`config.mk`:
```
export PLATFORM = ihp-sg13g2
export DESIGN_NAME = pio_multi
export DESIGN_NICKNAME = d
export VERILOG_FILES = /design/src/rtl/pio_pkg.sv /design/src/rtl/pio_sync_edge.sv /design/src/rtl/pio_multi.sv
export SDC_FILE = /design/constraint.sdc
export NUM_CORES = 1
export LEC_CHECK = 0
export BUFFER_PORTS_ARGS = -buffer_cell sg13g2_buf_4
export CORE_MARGIN = 20
export CORE_UTILIZATION = 45
export CTS_CLUSTER_DIAMETER = 100
export DETAILED_ROUTE_END_ITERATION = 12
export PLACE_DENSITY_LB_ADDON = 0.25
export SLEW_MARGIN = 20
export SYNTH_ARGS = -nofsm -noshare
export SYNTH_HDL_FRONTEND = slang
export SYNTH_SLANG_ARGS = --single-unit
```
`constraint.sdc`:
```
create_clock -name clk -period 1.63 [get_ports clk]
set_clock_uncertainty 0.1 [all_clocks]
set_input_delay 0.0815 -clock clk [delete_from_list [all_inputs] [get_ports clk]]
set_output_delay 0.0815 -clock clk [all_outputs]
set_load 0.01 [all_outputs]
```
`src/rtl/pio_pkg.sv`:
```
// pio_pkg: register offsets, AXI response codes and the register-select decoder shared by
// the programmable I/O block.
package pio_pkg;

    // Byte offsets; only addr[7:2] takes part in the decode.
    localparam logic [7:0] ADDR_ODATA     = 8'h00;
    localparam logic [7:0] ADDR_OENABLE   = 8'h04;
    localparam logic [7:0] ADDR_IDATA     = 8'h08;
    localparam logic [7:0] ADDR_RISE_IE   = 8'h0C;
    localparam logic [7:0] ADDR_FALL_IE   = 8'h10;
    localparam logic [7:0] ADDR_RISE_PEND = 8'h14;
    localparam logic [7:0] ADDR_FALL_PEND = 8'h18;
    localparam logic [7:0] ADDR_ODATA_SET = 8'h1C;
    localparam logic [7:0] ADDR_ODATA_CLR = 8'h20;
    localparam logic [7:0] ADDR_ODATA_TOG = 8'h24;
    localparam logic [7:0] ADDR_INFO      = 8'h28;

    localparam logic [1:0] RESP_OKAY   = 2'b00;
    localparam logic [1:0] RESP_SLVERR = 2'b10;

    typedef enum logic [3:0] {
        SelNone,
        SelOdata,
        SelOenable,
        SelIdata,
        SelRiseIe,
        SelFallIe,
        SelRisePend,
        SelFallPend,
        SelOdataSet,
        SelOdataClr,
        SelOdataTog,
        SelInfo
    } reg_sel_e;

    // Map a word index (addr[7:2]) to a register select; the set/clr/tog aliases only
    // exist when the feature is built in.
    function automatic reg_sel_e decode_addr(input logic [5:0] widx, input logic setclr_en);
        reg_sel_e sel;
        sel = SelNone;
        case ({widx, 2'b00})
            ADDR_ODATA:     sel = SelOdata;
            ADDR_OENABLE:   sel = SelOenable;
            ADDR_IDATA:     sel = SelIdata;
            ADDR_RISE_IE:   sel = SelRiseIe;
            ADDR_FALL_IE:   sel = SelFallIe;
            ADDR_RISE_PEND: sel = SelRisePend;
            ADDR_FALL_PEND: sel = SelFallPend;
            ADDR_ODATA_SET: sel = setclr_en ? SelOdataSet : SelNone;
            ADDR_ODATA_CLR: sel = setclr_en ? SelOdataClr : SelNone;
            ADDR_ODATA_TOG: sel = setclr_en ? SelOdataTog : SelNone;
            ADDR_INFO:      sel = SelInfo;
            default:        sel = SelNone;
        endcase
        return sel;
    endfunction

endpackage

```
`src/rtl/pio_sync_edge.sv`:
```
// pio_sync_edge: pad-input synchroniser with rise/fall pulse generation. Edge pulses are
// suppressed until the chain has refilled after reset so stale zeros never look like edges.
module pio_sync_edge #(
    parameter int unsigned WIDTH       = 10,
    parameter int unsigned SYNC_STAGES = 2
) (
    input  logic             clk,
    input  logic             reset,
    input  logic [WIDTH-1:0] idata,
    output logic [WIDTH-1:0] synced,
    output logic [WIDTH-1:0] rise,
    output logic [WIDTH-1:0] fall
);

    localparam int unsigned MaskCycles = SYNC_STAGES + 1;
    localparam int unsigned CntW       = $clog2(MaskCycles + 1);

    logic [WIDTH-1:0] sync_q [SYNC_STAGES];
    logic [WIDTH-1:0] prev_q;
    logic [CntW-1:0]  cnt_q;
    logic             armed;

    assign armed  = (cnt_q == CntW'(MaskCycles));
    assign synced = sync_q[SYNC_STAGES-1];
    assign rise   = armed ? (synced & ~prev_q) : '0;
    assign fall   = armed ? (~synced & prev_q) : '0;

    // Synchroniser chain plus one extra sample of its last stage for edge comparison.
    always_ff @(posedge clk) begin
        if (reset) begin
            for (int i = 0; i < int'(SYNC_STAGES); i++) begin
                sync_q[i] <= '0;
            end
            prev_q <= '0;
        end else begin
            sync_q[0] <= idata;
            for (int i = 1; i < int'(SYNC_STAGES); i++) begin
                sync_q[i] <= sync_q[i-1];
            end
            prev_q <= sync_q[SYNC_STAGES-1];
        end
    end

    // Post-reset mask: count SYNC_STAGES+1 cycles, then stay armed.
    always_ff @(posedge clk) begin
        if (reset) begin
            cnt_q <= '0;
        end else if (!armed) begin
            cnt_q <= cnt_q + 1'b1;
        end
    end

endmodule

```
`src/rtl/pio_multi.sv`:
```
// pio_multi: parametrised programmable I/O with an AXI4-Lite control slave, synchronised
// inputs and per-pin rise/fall interrupts with W1C pending bits.
// Optional feature: define PIO_SETCLR_EN to add the ODATA set/clear/toggle aliases.
module pio_multi
    import pio_pkg::*;
#(
    parameter int unsigned WIDTH       = 10,
    parameter int unsigned SYNC_STAGES = 2
) (
    input  logic             clk,
    input  logic             reset,
    input  logic             t_ctrl_awvalid,
    output logic             t_ctrl_awready,
    input  logic [31:0]      t_ctrl_awaddr,
    input  logic [2:0]       t_ctrl_awprot,
    input  logic             t_ctrl_wvalid,
    output logic             t_ctrl_wready,
    input  logic [31:0]      t_ctrl_wdata,
    input  logic [3:0]       t_ctrl_wstrb,
    output logic             t_ctrl_bvalid,
    input  logic             t_ctrl_bready,
    output logic [1:0]       t_ctrl_bresp,
    input  logic             t_ctrl_arvalid,
    output logic             t_ctrl_arready,
    input  logic [31:0]      t_ctrl_araddr,
    input  logic [2:0]       t_ctrl_arprot,
    output logic             t_ctrl_rvalid,
    input  logic             t_ctrl_rready,
    output logic [31:0]      t_ctrl_rdata,
    output logic [1:0]       t_ctrl_rresp,
    output logic             irq0,
    output logic             irq1,
    output logic [WIDTH-1:0] odata,
    output logic [WIDTH-1:0] oenable,
    input  logic [WIDTH-1:0] idata
);

`ifdef PIO_SETCLR_EN
    localparam logic SetClrEn = 1'b1;
`else
    localparam logic SetClrEn = 1'b0;
`endif

    logic             aw_held_q, w_held_q, bvalid_q, rvalid_q;
    logic [5:0]       awidx_q;
    logic [WIDTH-1:0] wdata_q;
    logic [3:0]       wstrb_q;
    logic [1:0]       bresp_q, rresp_q;
    logic [31:0]      rdata_q;
    logic [WIDTH-1:0] odata_q, oenable_q, rise_ie_q, fall_ie_q, rise_pend_q, fall_pend_q;
    logic [WIDTH-1:0] odata_d, oenable_d, rise_ie_d, fall_ie_d, rise_pend_d, fall_pend_d;
    logic             irq0_q, irq1_q;

    logic [WIDTH-1:0] synced, rise, fall;
    logic [WIDTH-1:0] wmask, wbits;
    logic [31:0]      rd_val;
    logic [1:0]       rd_resp, wr_resp;
    logic             do_write;
    reg_sel_e         wr_sel, rd_sel;
    logic             unused_bits;

    pio_sync_edge #(
        .WIDTH       (WIDTH),
        .SYNC_STAGES (SYNC_STAGES)
    ) u_sync_edge (
        .clk    (clk),
        .reset  (reset),
        .idata  (idata),
        .synced (synced),
        .rise   (rise),
        .fall   (fall)
    );

    // The write slot stays busy until the response is consumed, so a new AW/W is only
    // taken once the previous B has been accepted.
    assign t_ctrl_awready = !reset && !aw_held_q && !bvalid_q;
    assign t_ctrl_wready  = !reset && !w_held_q && !bvalid_q;
    assign t_ctrl_arready = !reset && !rvalid_q;
    assign t_ctrl_bvalid  = bvalid_q;
    assign t_ctrl_bresp   = bresp_q;
    assign t_ctrl_rvalid  = rvalid_q;
    assign t_ctrl_rdata   = rdata_q;
    assign t_ctrl_rresp   = rresp_q;
    assign odata          = odata_q;
    assign oenable        = oenable_q;
    assign irq0           = irq0_q;
    assign irq1           = irq1_q;

    assign do_write = aw_held_q && w_held_q && !bvalid_q;
    assign wr_sel   = decode_addr(awidx_q, SetClrEn);
    assign rd_sel   = decode_addr(t_ctrl_araddr[7:2], SetClrEn);
    assign wr_resp  = (wr_sel == SelNone) ? RESP_SLVERR : RESP_OKAY;
    assign wbits    = wdata_q & wmask;

    assign unused_bits = ^{t_ctrl_awprot, t_ctrl_arprot, t_ctrl_awaddr, t_ctrl_araddr,
                           t_ctrl_wdata};

    // Expand the held byte strobes to a per-pin write mask.
    always_comb begin
        wmask = '0;
        for (int i = 0; i < int'(WIDTH); i++) begin
            wmask[i] = wstrb_q[i/8];
        end
    end

    // Register-file next state; a new edge wins over a coincident W1C.
    always_comb begin
        odata_d     = odata_q;
        oenable_d   = oenable_q;
        rise_ie_d   = rise_ie_q;
        fall_ie_d   = fall_ie_q;
        rise_pend_d = rise_pend_q;
        fall_pend_d = fall_pend_q;
        if (do_write) begin
            case (wr_sel)
                SelOdata:    odata_d     = (odata_q & ~wmask) | wbits;
                SelOenable:  oenable_d   = (oenable_q & ~wmask) | wbits;
                SelRiseIe:   rise_ie_d   = (rise_ie_q & ~wmask) | wbits;
                SelFallIe:   fall_ie_d   = (fall_ie_q & ~wmask) | wbits;
                SelRisePend: rise_pend_d = rise_pend_q & ~wbits;
                SelFallPend: fall_pend_d = fall_pend_q & ~wbits;
`ifdef PIO_SETCLR_EN
                SelOdataSet: odata_d     = odata_q | wbits;
                SelOdataClr: odata_d     = odata_q & ~wbits;
                SelOdataTog: odata_d     = odata_q ^ wbits;
`endif
                default: ;
            endcase
        end
        rise_pend_d = rise_pend_d | (rise & rise_ie_q);
        fall_pend_d = fall_pend_d | (fall & fall_ie_q);
    end

    // Read mux; sampled into rdata on the AR handshake, so it sees pre-write values.
    always_comb begin
        rd_val  = '0;
        rd_resp = RESP_OKAY;
        case (rd_sel)
            SelOdata:    rd_val[WIDTH-1:0] = odata_q;
            SelOenable:  rd_val[WIDTH-1:0] = oenable_q;
            SelIdata:    rd_val[WIDTH-1:0] = synced;
            SelRiseIe:   rd_val[WIDTH-1:0] = rise_ie_q;
            SelFallIe:   rd_val[WIDTH-1:0] = fall_ie_q;
            SelRisePend: rd_val[WIDTH-1:0] = rise_pend_q;
            SelFallPend: rd_val[WIDTH-1:0] = fall_pend_q;
            SelInfo:     rd_val            = 32'(WIDTH);
            SelOdataSet, SelOdataClr, SelOdataTog: rd_val = '0;
            default:     rd_resp           = RESP_SLVERR;
        endcase
    end

    // AXI-Lite write/read channel state, register file and interrupt flops.
    always_ff @(posedge clk) begin
        if (reset) begin
            aw_held_q   <= 1'b0;
            w_held_q    <= 1'b0;
            awidx_q     <= '0;
            wdata_q     <= '0;
            wstrb_q     <= '0;
            bvalid_q    <= 1'b0;
            bresp_q     <= RESP_OKAY;
            rvalid_q    <= 1'b0;
            rdata_q     <= '0;
            rresp_q     <= RESP_OKAY;
            odata_q     <= '0;
            oenable_q   <= '0;
            rise_ie_q   <= '0;
            fall_ie_q   <= '0;
            rise_pend_q <= '0;
            fall_pend_q <= '0;
            irq0_q      <= 1'b0;
            irq1_q      <= 1'b0;
        end else begin
            if (t_ctrl_awvalid && t_ctrl_awready) begin
                aw_held_q <= 1'b1;
                awidx_q   <= t_ctrl_awaddr[7:2];
            end else if (do_write) begin
                aw_held_q <= 1'b0;
            end

            if (t_ctrl_wvalid && t_ctrl_wready) begin
                w_held_q <= 1'b1;
                wdata_q  <= t_ctrl_wdata[WIDTH-1:0];
                wstrb_q  <= t_ctrl_wstrb;
            end else if (do_write) begin
                w_held_q <= 1'b0;
            end

            if (do_write) begin
                bvalid_q <= 1'b1;
                bresp_q  <= wr_resp;
            end else if (bvalid_q && t_ctrl_bready) begin
                bvalid_q <= 1'b0;
            end

            if (t_ctrl_arvalid && t_ctrl_arready) begin
                rvalid_q <= 1'b1;
                rdata_q  <= rd_val;
                rresp_q  <= rd_resp;
            end else if (rvalid_q && t_ctrl_rready) begin
                rvalid_q <= 1'b0;
            end

            odata_q     <= odata_d;
            oenable_q   <= oenable_d;
            rise_ie_q   <= rise_ie_d;
            fall_ie_q   <= fall_ie_d;
            rise_pend_q <= rise_pend_d;
            fall_pend_q <= fall_pend_d;
            irq0_q      <= |rise_pend_q;
            irq1_q      <= |fall_pend_q;
        end
    end

endmodule
```
# Word level (Yosys, flattened, before mapping)

Memory sizes are Yosys's and may differ from the RTL's.
Cells that the tools add are included.

Register bits: 110
RAM bits: 20
Input bits: 123
Output and inout bits: 63
Word-level logic and storage cells: 131
Memories kept: 1

Memories:

| memory             | depth | bits a word | read ports | clocked after Yosys merged registers in | write ports | line                | RTL |
|---|---|---|---|---|---|---|---|
| u_sync_edge.sync_q | 2     | 10          | 2          | 0                                       | 2           | pio_sync_edge.sv:18 | `logic [WIDTH-1:0] sync_q [SYNC_STAGES];` |

$add $sub $neg: 1
Equal/unequal tests: 32
Muxes and demuxes: 23
Bitwise operators: 23
Reductions and logical operators: 31

Operators by type and width:

| kind               | count |
|---|---|
| $and 10x10->10     | 11 |
| $mux 10            | 8 |
| $pmux 10 s8        | 1 |
| $pmux 4 s8         | 2 |
| $or 10x10->10      | 6 |
| $not 10->10        | 4 |
| $eq 6x3->1 const B | 6 |
| $eq 4x3->1 const B | 8 |
| $eq 6x2->1 const B | 4 |
| $reduce_or 10->1   | 2 |
| $eq 4x4->1 const B | 4 |
| $eq 4x2->1 const B | 3 |
| $eq 6x1->1 const B | 2 |
| $eq 6x4->1 const B | 2 |
| $logic_and 1x1->1  | 12 |
| $logic_not 6->1    | 2 |
| $reduce_or 11->1   | 1 |
| $mux 1             | 10 |
| $eq 4x1->1 const B | 2 |
| $reduce_and 2->1   | 4 |
| $reduce_bool 2->1  | 4 |
| $logic_not 1->1    | 5 |
| $logic_not 4->1    | 1 |
| $mux 2             | 2 |
| 3 further kinds    | 4 |

# Depth between registers and ports, before layout

Gate-level depths: netlist of run 1.

Word-level depth: 6
Depth in mapped cells: 7
Gate-level depth less buffers: 4

# Cells and area by module

A second synthesis of run 1 with hierarchy kept.

Cells, all modules: 681
Area, all modules: 11751.0 µm²

By module, submodules not included:

| module        | instances | cells each | area each (µm²) |
|---|---|---|---|
| pio_multi     | 1         | 557        | 9241.7 |
| pio_sync_edge | 1         | 124        | 2509.3 |

# Least setup slack after synthesis of run 1

Ideal clock, no wire load.

Path kind: flip-flop to flip-flop
From: register awidx_q[2]
To: register rise_ie_q[6]
Library setup time: 129 ps
Data arrival time: 1067 ps
Slack: 334 ps
Stages on the path, launching flop included: 8
Path through: dfrbpq_1 > buf_16 > or4_1 > buf_4 > nor4_2 > buf_8 > nand2b_1 > a21oi_2

Cells in the longest elaborated chain, start to end: 4
Elaborated cells on any way between the ends: 11
Those cells by class: eq/ne (8); mux (1); reduce/logical (2)

Ends and longest elaborated chain:

| what                                     | line             | RTL |
|---|---|---|
| from (decl)                              | pio_multi.sv:45  | `logic [5:0] awidx_q;` |
| from (signal assigned)                   | pio_multi.sv:176 | `awidx_q <= t_ctrl_awaddr[7:2];` |
| $eq 6x4->1, or another cell as far along | pio_pkg.sv:41    | `case ({widx, 2'b00})` |
| $pmux 4 s8 *                             | pio_pkg.sv:41    |  |
| $eq 4x3->1 *                             | pio_multi.sv:115 | `case (wr_sel)` |
| $reduce_and 2->1 (no source line) *      | --               |  |
| to (signal assigned)                     | pio_multi.sv:206 | `rise_ie_q <= rise_ie_d;` |
| to (decl)                                | pio_multi.sv:50  | `logic [WIDTH-1:0] odata_q, oenable_q, rise_ie_q, fall_ie_q, rise_pend_q, fall_pend_q;` |

Mark *: on every way between the ends. The rest lies on a longest branch, timed or not.
A chain may end at the register's enable or synchronous reset.

# Worst setup path in the final report of run 1

From: input t_ctrl_araddr[5]
To: register rdata_q[9], in the netlist t_ctrl_rdata[9]

Cells in the longest elaborated chain, start to end: 4
Elaborated cells on any way between the ends: 18
Those cells by class: eq/ne (15); mux (2); reduce/logical (1)

Ends and longest elaborated chain:

| what                                     | line             | RTL |
|---|---|---|
| from (decl)                              | pio_multi.sv:25  | `input logic [31:0] t_ctrl_araddr,` |
| $eq 6x4->1, or another cell as far along | pio_pkg.sv:41    |  |
| $pmux 4 s8 *                             | pio_pkg.sv:41    |  |
| $eq 4x4->1, or another cell as far along | pio_multi.sv:138 | `case (rd_sel)` |
| $pmux 10 s8 *                            | pio_multi.sv:138 |  |
| to (signal assigned)                     | pio_multi.sv:198 | `rdata_q <= rd_val;` |
| to (decl)                                | pio_multi.sv:49  | `logic [31:0] rdata_q;` |

Marked as above.

==> flow_summary.yaml, run 1 <==
die:
  coreArea_um2: 24900
  n_tap_cell: 0
  die-height_um: 201
  initial_core_util_pct: 46.9
  die_area_um2: 40500
  die_w_um: 201
  boundaryPins: 186
  fp-row-count: 41
route:
  via_per_inst: 5.55
  wl_metal2_mm: 12.8
  first_iter_violations: 261
  drc: 0
  drt-pass1-iter-count: 5
  detail-route-antenna-nets: 0
  num_vias: 5407
  wl_per_cell_um: 25.8
  wl_metal3_mm: 11.5
  routed_wl_mm: 25.2
  wl_metal4_um: 740
worst_setup_path:
  reg2reg_from: "w_held_q"
  endpoint_kind: "flip-flop"
  crit_fanout: 6
  reg2reg_to: "rise_ie_q[0]"
  critPathArrivalTime_ns: 1.69
  required_ns: 1.77
  r2r_cells: 5
  crit_type: "input pin to flip-flop"
  crit_path_start_kind: "input pin"
  regToRegSetupSlack_ns: 0.14
finish:
  final_cell_mix: "128 x dfrbpq_1, 128 x tiehi, 79 x buf_4"
  final_nets: 1099
  area_delta_synth_final_pct: 36.2
  diodes: 0
  drive_gt1_share_pct: 16.6
synth:
  synth_sequential_area_ratio_pct: 53.6
  synth_top_area_share_pct: 53.6
  synthFlopType: "dfrbpq_1"
  synth_area_um2: 11700
  ys_ff_latch: 128
  synthTopCellsByArea: "dfrbpq_1 54%, mux2_1 6.2%, a21oi_1 4.8%"
  yosysUniqueCellTypes: 36
  syn_inst: 664
  ys_warn_count: 1
  synth_top_cell_by_area: "dfrbpq_1"
  avgSynthCellArea_um2: 17.6
place:
  port-buffer-count: 79
  hpwl_mm: 19.5
  preCtsSetupSlack_ns: 0.165
  place.gp.congestion: 0.561
hold_path:
  hold_path_depth: 5
  min_from: "t_ctrl_wvalid"
  holdCritPathClass: "input pin to flip-flop"
  whs_endpoint: "wstrb_q[1]"
power:
  p_leak_nw: 678
  peakVddDrop_uv: 21900
  power_density_nw_per_um2: 561
sta:
  finalCriticalPeriod_ns: 1.55
  hold_viol_final: 0
  max_slew_margin_pct: 84.1
  slew_viol_final: 0
  hold_slack_ns: 0.0414
  period_share_pct: 95.2
  grt_setup_unrepaired: "false"
  max_freq_mhz: 644
  setup_slack_ns: 0.0783
  setup_viol_count_final: 0
  tns_ns: 0
  drv_fanout: 1
  tightest_slew_ns: 0.399
clock_network:
  clock_sinks: 128
  cts_made_buffers: 49
  ctsResizeCount: 0
  cts-root-buf: "buf_8"
  path_clk_slew_ns: 0.02
  cts_tree: "done"
  cts_max_path_buffers: 3
  insertion_delay_ns: 0.37
  cts-htree-levels: 5
outcome:
  violations: "max-fanout violations"
  status: "finished, violations left"
grt:
  grt_pass1_vias: 5649
  grt_pass1_wl_mm: 38.7
  antenna_found_initial: 0
  grt_usage_pct: 8.49
  grt_max_degree: 17
  grt.overflow.total: 0
flow_run:
  cap_violations: 0
==> where the power goes <==
| part | internal (W) | total, W | switching, W |
|---|---|---|---|
| registers | 0.00436 | 0.00441 | 0.0000482 |
| clock network | 0.00290 | 0.00405 | 0.00115 |
| logic | 0.000238 | 0.000468 | 0.000229 |
| total | 0.00750 | 0.00893 | 0.00143 |
==> cells by family after synthesis <==
kind of cell / synth area share (%)
other: 0.124
AOI/OAI and AO/OA: 12.4
DFF: 53.6
muxes: 6.38
buffers and inverters: 7.67
and+or+nand+nor: 19.7
==> cells in the mapped netlist, types with 14 or more instances <==
cell type,n
nor2b_1,40
o21ai_1,32
nand4_1,25
mux2_1,40
inv_1,34
a22oi_1,14
nand2b_1,41
buf_1,59
nor2_1,18
nand2_1,59
a21oi_2,22
dfrbpq_1,128
a21oi_1,62
==> routing by layer <==
metal   vias up  global-route usage (%)  share of wire [%]
Metal1     2840                       -                  -
Metal3      140                    14.1                 46
Metal2     2417                    20.3                 51
Metal5        -                       0               0.30
Metal4       10                   0.166                2.9
==> stage by stage <==
step           area, um2  utilization [%]  instances  total power (W)
2_1_floorplan      12800                -        814          0.00469
3_3_place_gp       13600             54.8        878          0.00482
3_5_place_dp       13600             54.8        878          0.00483
4_1_cts            15900             63.9        974          0.00897
5_1_grt            15900             63.9        974          0.00918
6_report           15900             63.9        974          0.00893
==> sequential cells by signal (all words and copies together) (netlist names), 2 cells and up <==
name / cells
u_sync_edge.sync_q: 20
fall_ie_q: 10
fall_pend_q: 10
odata: 10
oenable: 10
rise_ie_q: 10
rise_pend_q: 10
t_ctrl_rdata: 10
u_sync_edge.prev_q: 10
wdata_q: 10
awidx_q: 6
u_sync_edge.cnt_q: 2
wstrb_q: 2
==> repair_timing <==
item | 4_1_cts | 5_1_grt
setup buffers | 0 | 0
hold buffers | 47 | 0
endpoints found under the hold margin | 36 | 0
==> critical path, cell delays in order <==
cell	delay [ns]
dlygate4sd3_1	0.37
buf_4	0.09
nor3_2	0.12
dlygate4sd3_1	0.41
and3_1	0.12
a221oi_1	0.04
dlygate4sd3_1	0.41
a22oi_1	0.07
==> worst max-delay path by stage <==
stage	start	endpoint	slack [ns]	depth (start not counted)
2_1_floorplan	awidx_q[2]	rise_ie_q[6]	0.33	7
3_3_place_gp	w_held_q	rise_ie_q[6]	0.18	5
3_5_place_dp	awidx_q[3]	odata[1]	0.16	5
4_1_cts	t_ctrl_araddr[5]	t_ctrl_rdata[9]	0.11	8
5_1_grt	w_held_q	rise_ie_q[4]	0.02	5
6_report	t_ctrl_araddr[5]	t_ctrl_rdata[9]	0.08	8
==> layout make-up <==
class,instances,area (um2)
Fill cell,1239,9000
Sequential cell,128,6270
Multi-Input combinational cell,426,4510
Clock buffer,49,1500
Timing Repair Buffer,184,2340
Inverter,35,192
Tie cell,152,1100
Note: power is estimated with default switching activity, not from simulation.
==> run 2, diff against run 1 <==
CELL_PAD_IN_SITES_DETAIL_PLACEMENT = 1   (was default)
CELL_PAD_IN_SITES_GLOBAL_PLACEMENT = 1   (was default)
CORE_UTILIZATION = 43   (was 45)
CTS_CLUSTER_DIAMETER = 80   (was 100)
SETUP_SLACK_MARGIN = 0.2   (was default)
==> run 2 against run 1 <==
Against the previous run: the run still ends with max-fanout violations unresolved; sequential share of layout area fell by 0.18 points; register-to-register slack improved by 0.13 ns; cell count up 0.41%; largest power group unchanged; non-clock buffer count increased by 4; routed wire length rose by 10%; hold slack better by 0.0032 ns; design area grew 0.47%; combinational power rose by 3%; critical endpoint is now t_ctrl_rresp[1]; total power increased by 0.29%; via count up 0.83%; maximum frequency up 11%.
==> flow_summary.yaml, run 2 (synthesis results as in run 1) <==
outcome:
  status: "finished, violations left"
  violations: "max-fanout violations"
hold_path:
  hold_path_depth: 5
  holdCritPathClass: "input pin to flip-flop"
  min_from: "t_ctrl_araddr[6]"
  whs_endpoint: "t_ctrl_rdata[3]"
power:
  power_density_nw_per_um2: 560
  peakVddDrop_uv: 9040
  p_leak_nw: 650
route:
  routed_wl_mm: 27.7
  first_iter_violations: 348
  drc: 0
  wl_per_cell_um: 28.4
  via_per_inst: 5.57
  detail-route-antenna-nets: 0
  num_vias: 5452
  drt-pass1-iter-count: 4
finish:
  final_util_pct: 61.2
  n_fill_cell: 1656
  area_delta_synth_final_pct: 36.8
  diodes: 0
  regMostFlops: "u_sync_edge.sync_q"
  drive_gt1_share_pct: 18.0
  largest_reg_flops: 20
  final_nets: 1103
  final_cell_mix: "128 x dfrbpq_1, 128 x tiehi, 80 x buf_4"
sta:
  drv_fanout: 1
  setup_viol_count_final: 0
  grt_setup_unrepaired: "true"
  tns_ns: 0
  max_slew_margin_pct: 87.3
  hold_slack_ns: 0.0447
  hold_viol_final: 0
  period_share_pct: 85.9
  finalCriticalPeriod_ns: 1.40
  tightest_slew_ns: 0.318
  max_freq_mhz: 714
  slew_viol_final: 0
worst_setup_path:
  crit_type: "input pin to flip-flop"
  required_ns: 1.78
  critPathArrivalTime_ns: 1.55
  reg2reg_from: "t_ctrl_bvalid"
  reg2reg_to: "wdata_q[9]"
  r2r_cells: 6
  endpoint_kind: "flip-flop"
  regToRegSetupSlack_ns: 0.27
  startpoint: "t_ctrl_araddr[4]"
  crit_path_start_kind: "input pin"
  crit_fanout: 5
die:
  initial_core_util_pct: 44.7
  coreArea_um2: 26100
  n_tap_cell: 0
  die_area_um2: 42000
  die-height_um: 205
  fp-row-count: 42
  boundaryPins: 186
  die_w_um: 205
grt:
  grt.overflow.total: 0
  grt_pass1_wl_mm: 42.5
  grt_usage_pct: 8.88
  grt_max_degree: 17
  antenna_found_initial: 0
  grt_pass1_vias: 5880
flow_run:
  cap_violations: 0
place:
  port-buffer-count: 79
  place.gp.congestion: 0.532
  hpwl_mm: 20.8
clock_network:
  cts-htree-levels: 5
  clock_sinks: 128
  cts_tree: "done"
  cts_made_buffers: 49
  cts-root-buf: "buf_8"
  path_clk_slew_ns: 0.02
  insertion_delay_ns: 0.37
  cts_max_path_buffers: 3
[run 2: cell count changes in the layout (fill, tap and decap cells not counted), sizes merged]
| cell | before | now |
|---|---|---|
| buf | 186 | 191 |
| dlygate4sd3 | 47 | 46 |
[run 2: repair_timing]
item                                    4_1_cts  5_1_grt
setup buffers                                 0        5
resized for setup                             0        9
endpoints found under the setup margin        0       41
hold buffers                                 46        0
endpoints found under the hold margin        50        0
[run 2: worst max-delay path by stage]
stage                                 end  slack (ns)  cells past startpoint
after floorplan              rise_ie_q[6]        0.33                      7
after global placement         oenable[0]        0.21                      6
after detailed placement         odata[0]        0.21                      6
after CTS                        odata[0]        0.21                      6
after global routing         rise_ie_q[8]        0.17                      5
final                     t_ctrl_rresp[1]        0.23                      7
[run 2: through the flow]
| step | area [um2] | instances | total power [W] | setup WS, ns |
|---|---|---|---|---|
| floorplan | 12800 | 814 | 0.00469 | 0.334 |
| global placement | 13700 | 878 | 0.00482 | 0.215 |
| detailed placement | 13700 | 878 | 0.00484 | 0.213 |
| CTS | 15900 | 973 | 0.00898 | 0.214 |
| global route | 16000 | 978 | 0.00921 | 0.170 |
| finish | 16000 | 978 | 0.00896 | 0.229 |
[run 2: power breakdown]
| part | total [W] | internal [W] | switching (W) |
|---|---|---|---|
| Clock | 0.00406 | 0.00290 | 0.00116 |
| Combinational | 0.000483 | 0.000244 | 0.000240 |
| Sequential | 0.00441 | 0.00436 | 0.0000518 |
| Total | 0.00896 | 0.00751 | 0.00145 |
[run 2: layout make-up]
class                      count  area (um2)  share of cell area, %
sequential                   128        6270                   39.2
inverter                      35         192                   1.20
clock buffer                  49        1500                   9.40
timing repair buffer         188        2400                   15.0
tie                          152        1100                   6.90
multi-input combinational    426        4520                   28.3
[run 2: metal layers]
metal / global-route usage [%] / wire length (um) / vias to the layer above
Metal4: 0.0316 / 805 / 0
Metal2: 24.7 / 16400 / 2495
Metal5: 0 / 0 / -
Metal1: - / - / 2843
Metal3: 12.2 / 10500 / 114
[run 2: critical path, cell delays in order]
cell	delay, ns
dlygate4sd3_1	0.36
buf_4	0.09
a21oi_1	0.07
dlygate4sd3_1	0.38
o21ai_1	0.06
dlygate4sd3_1	0.39
mux2_1	0.11
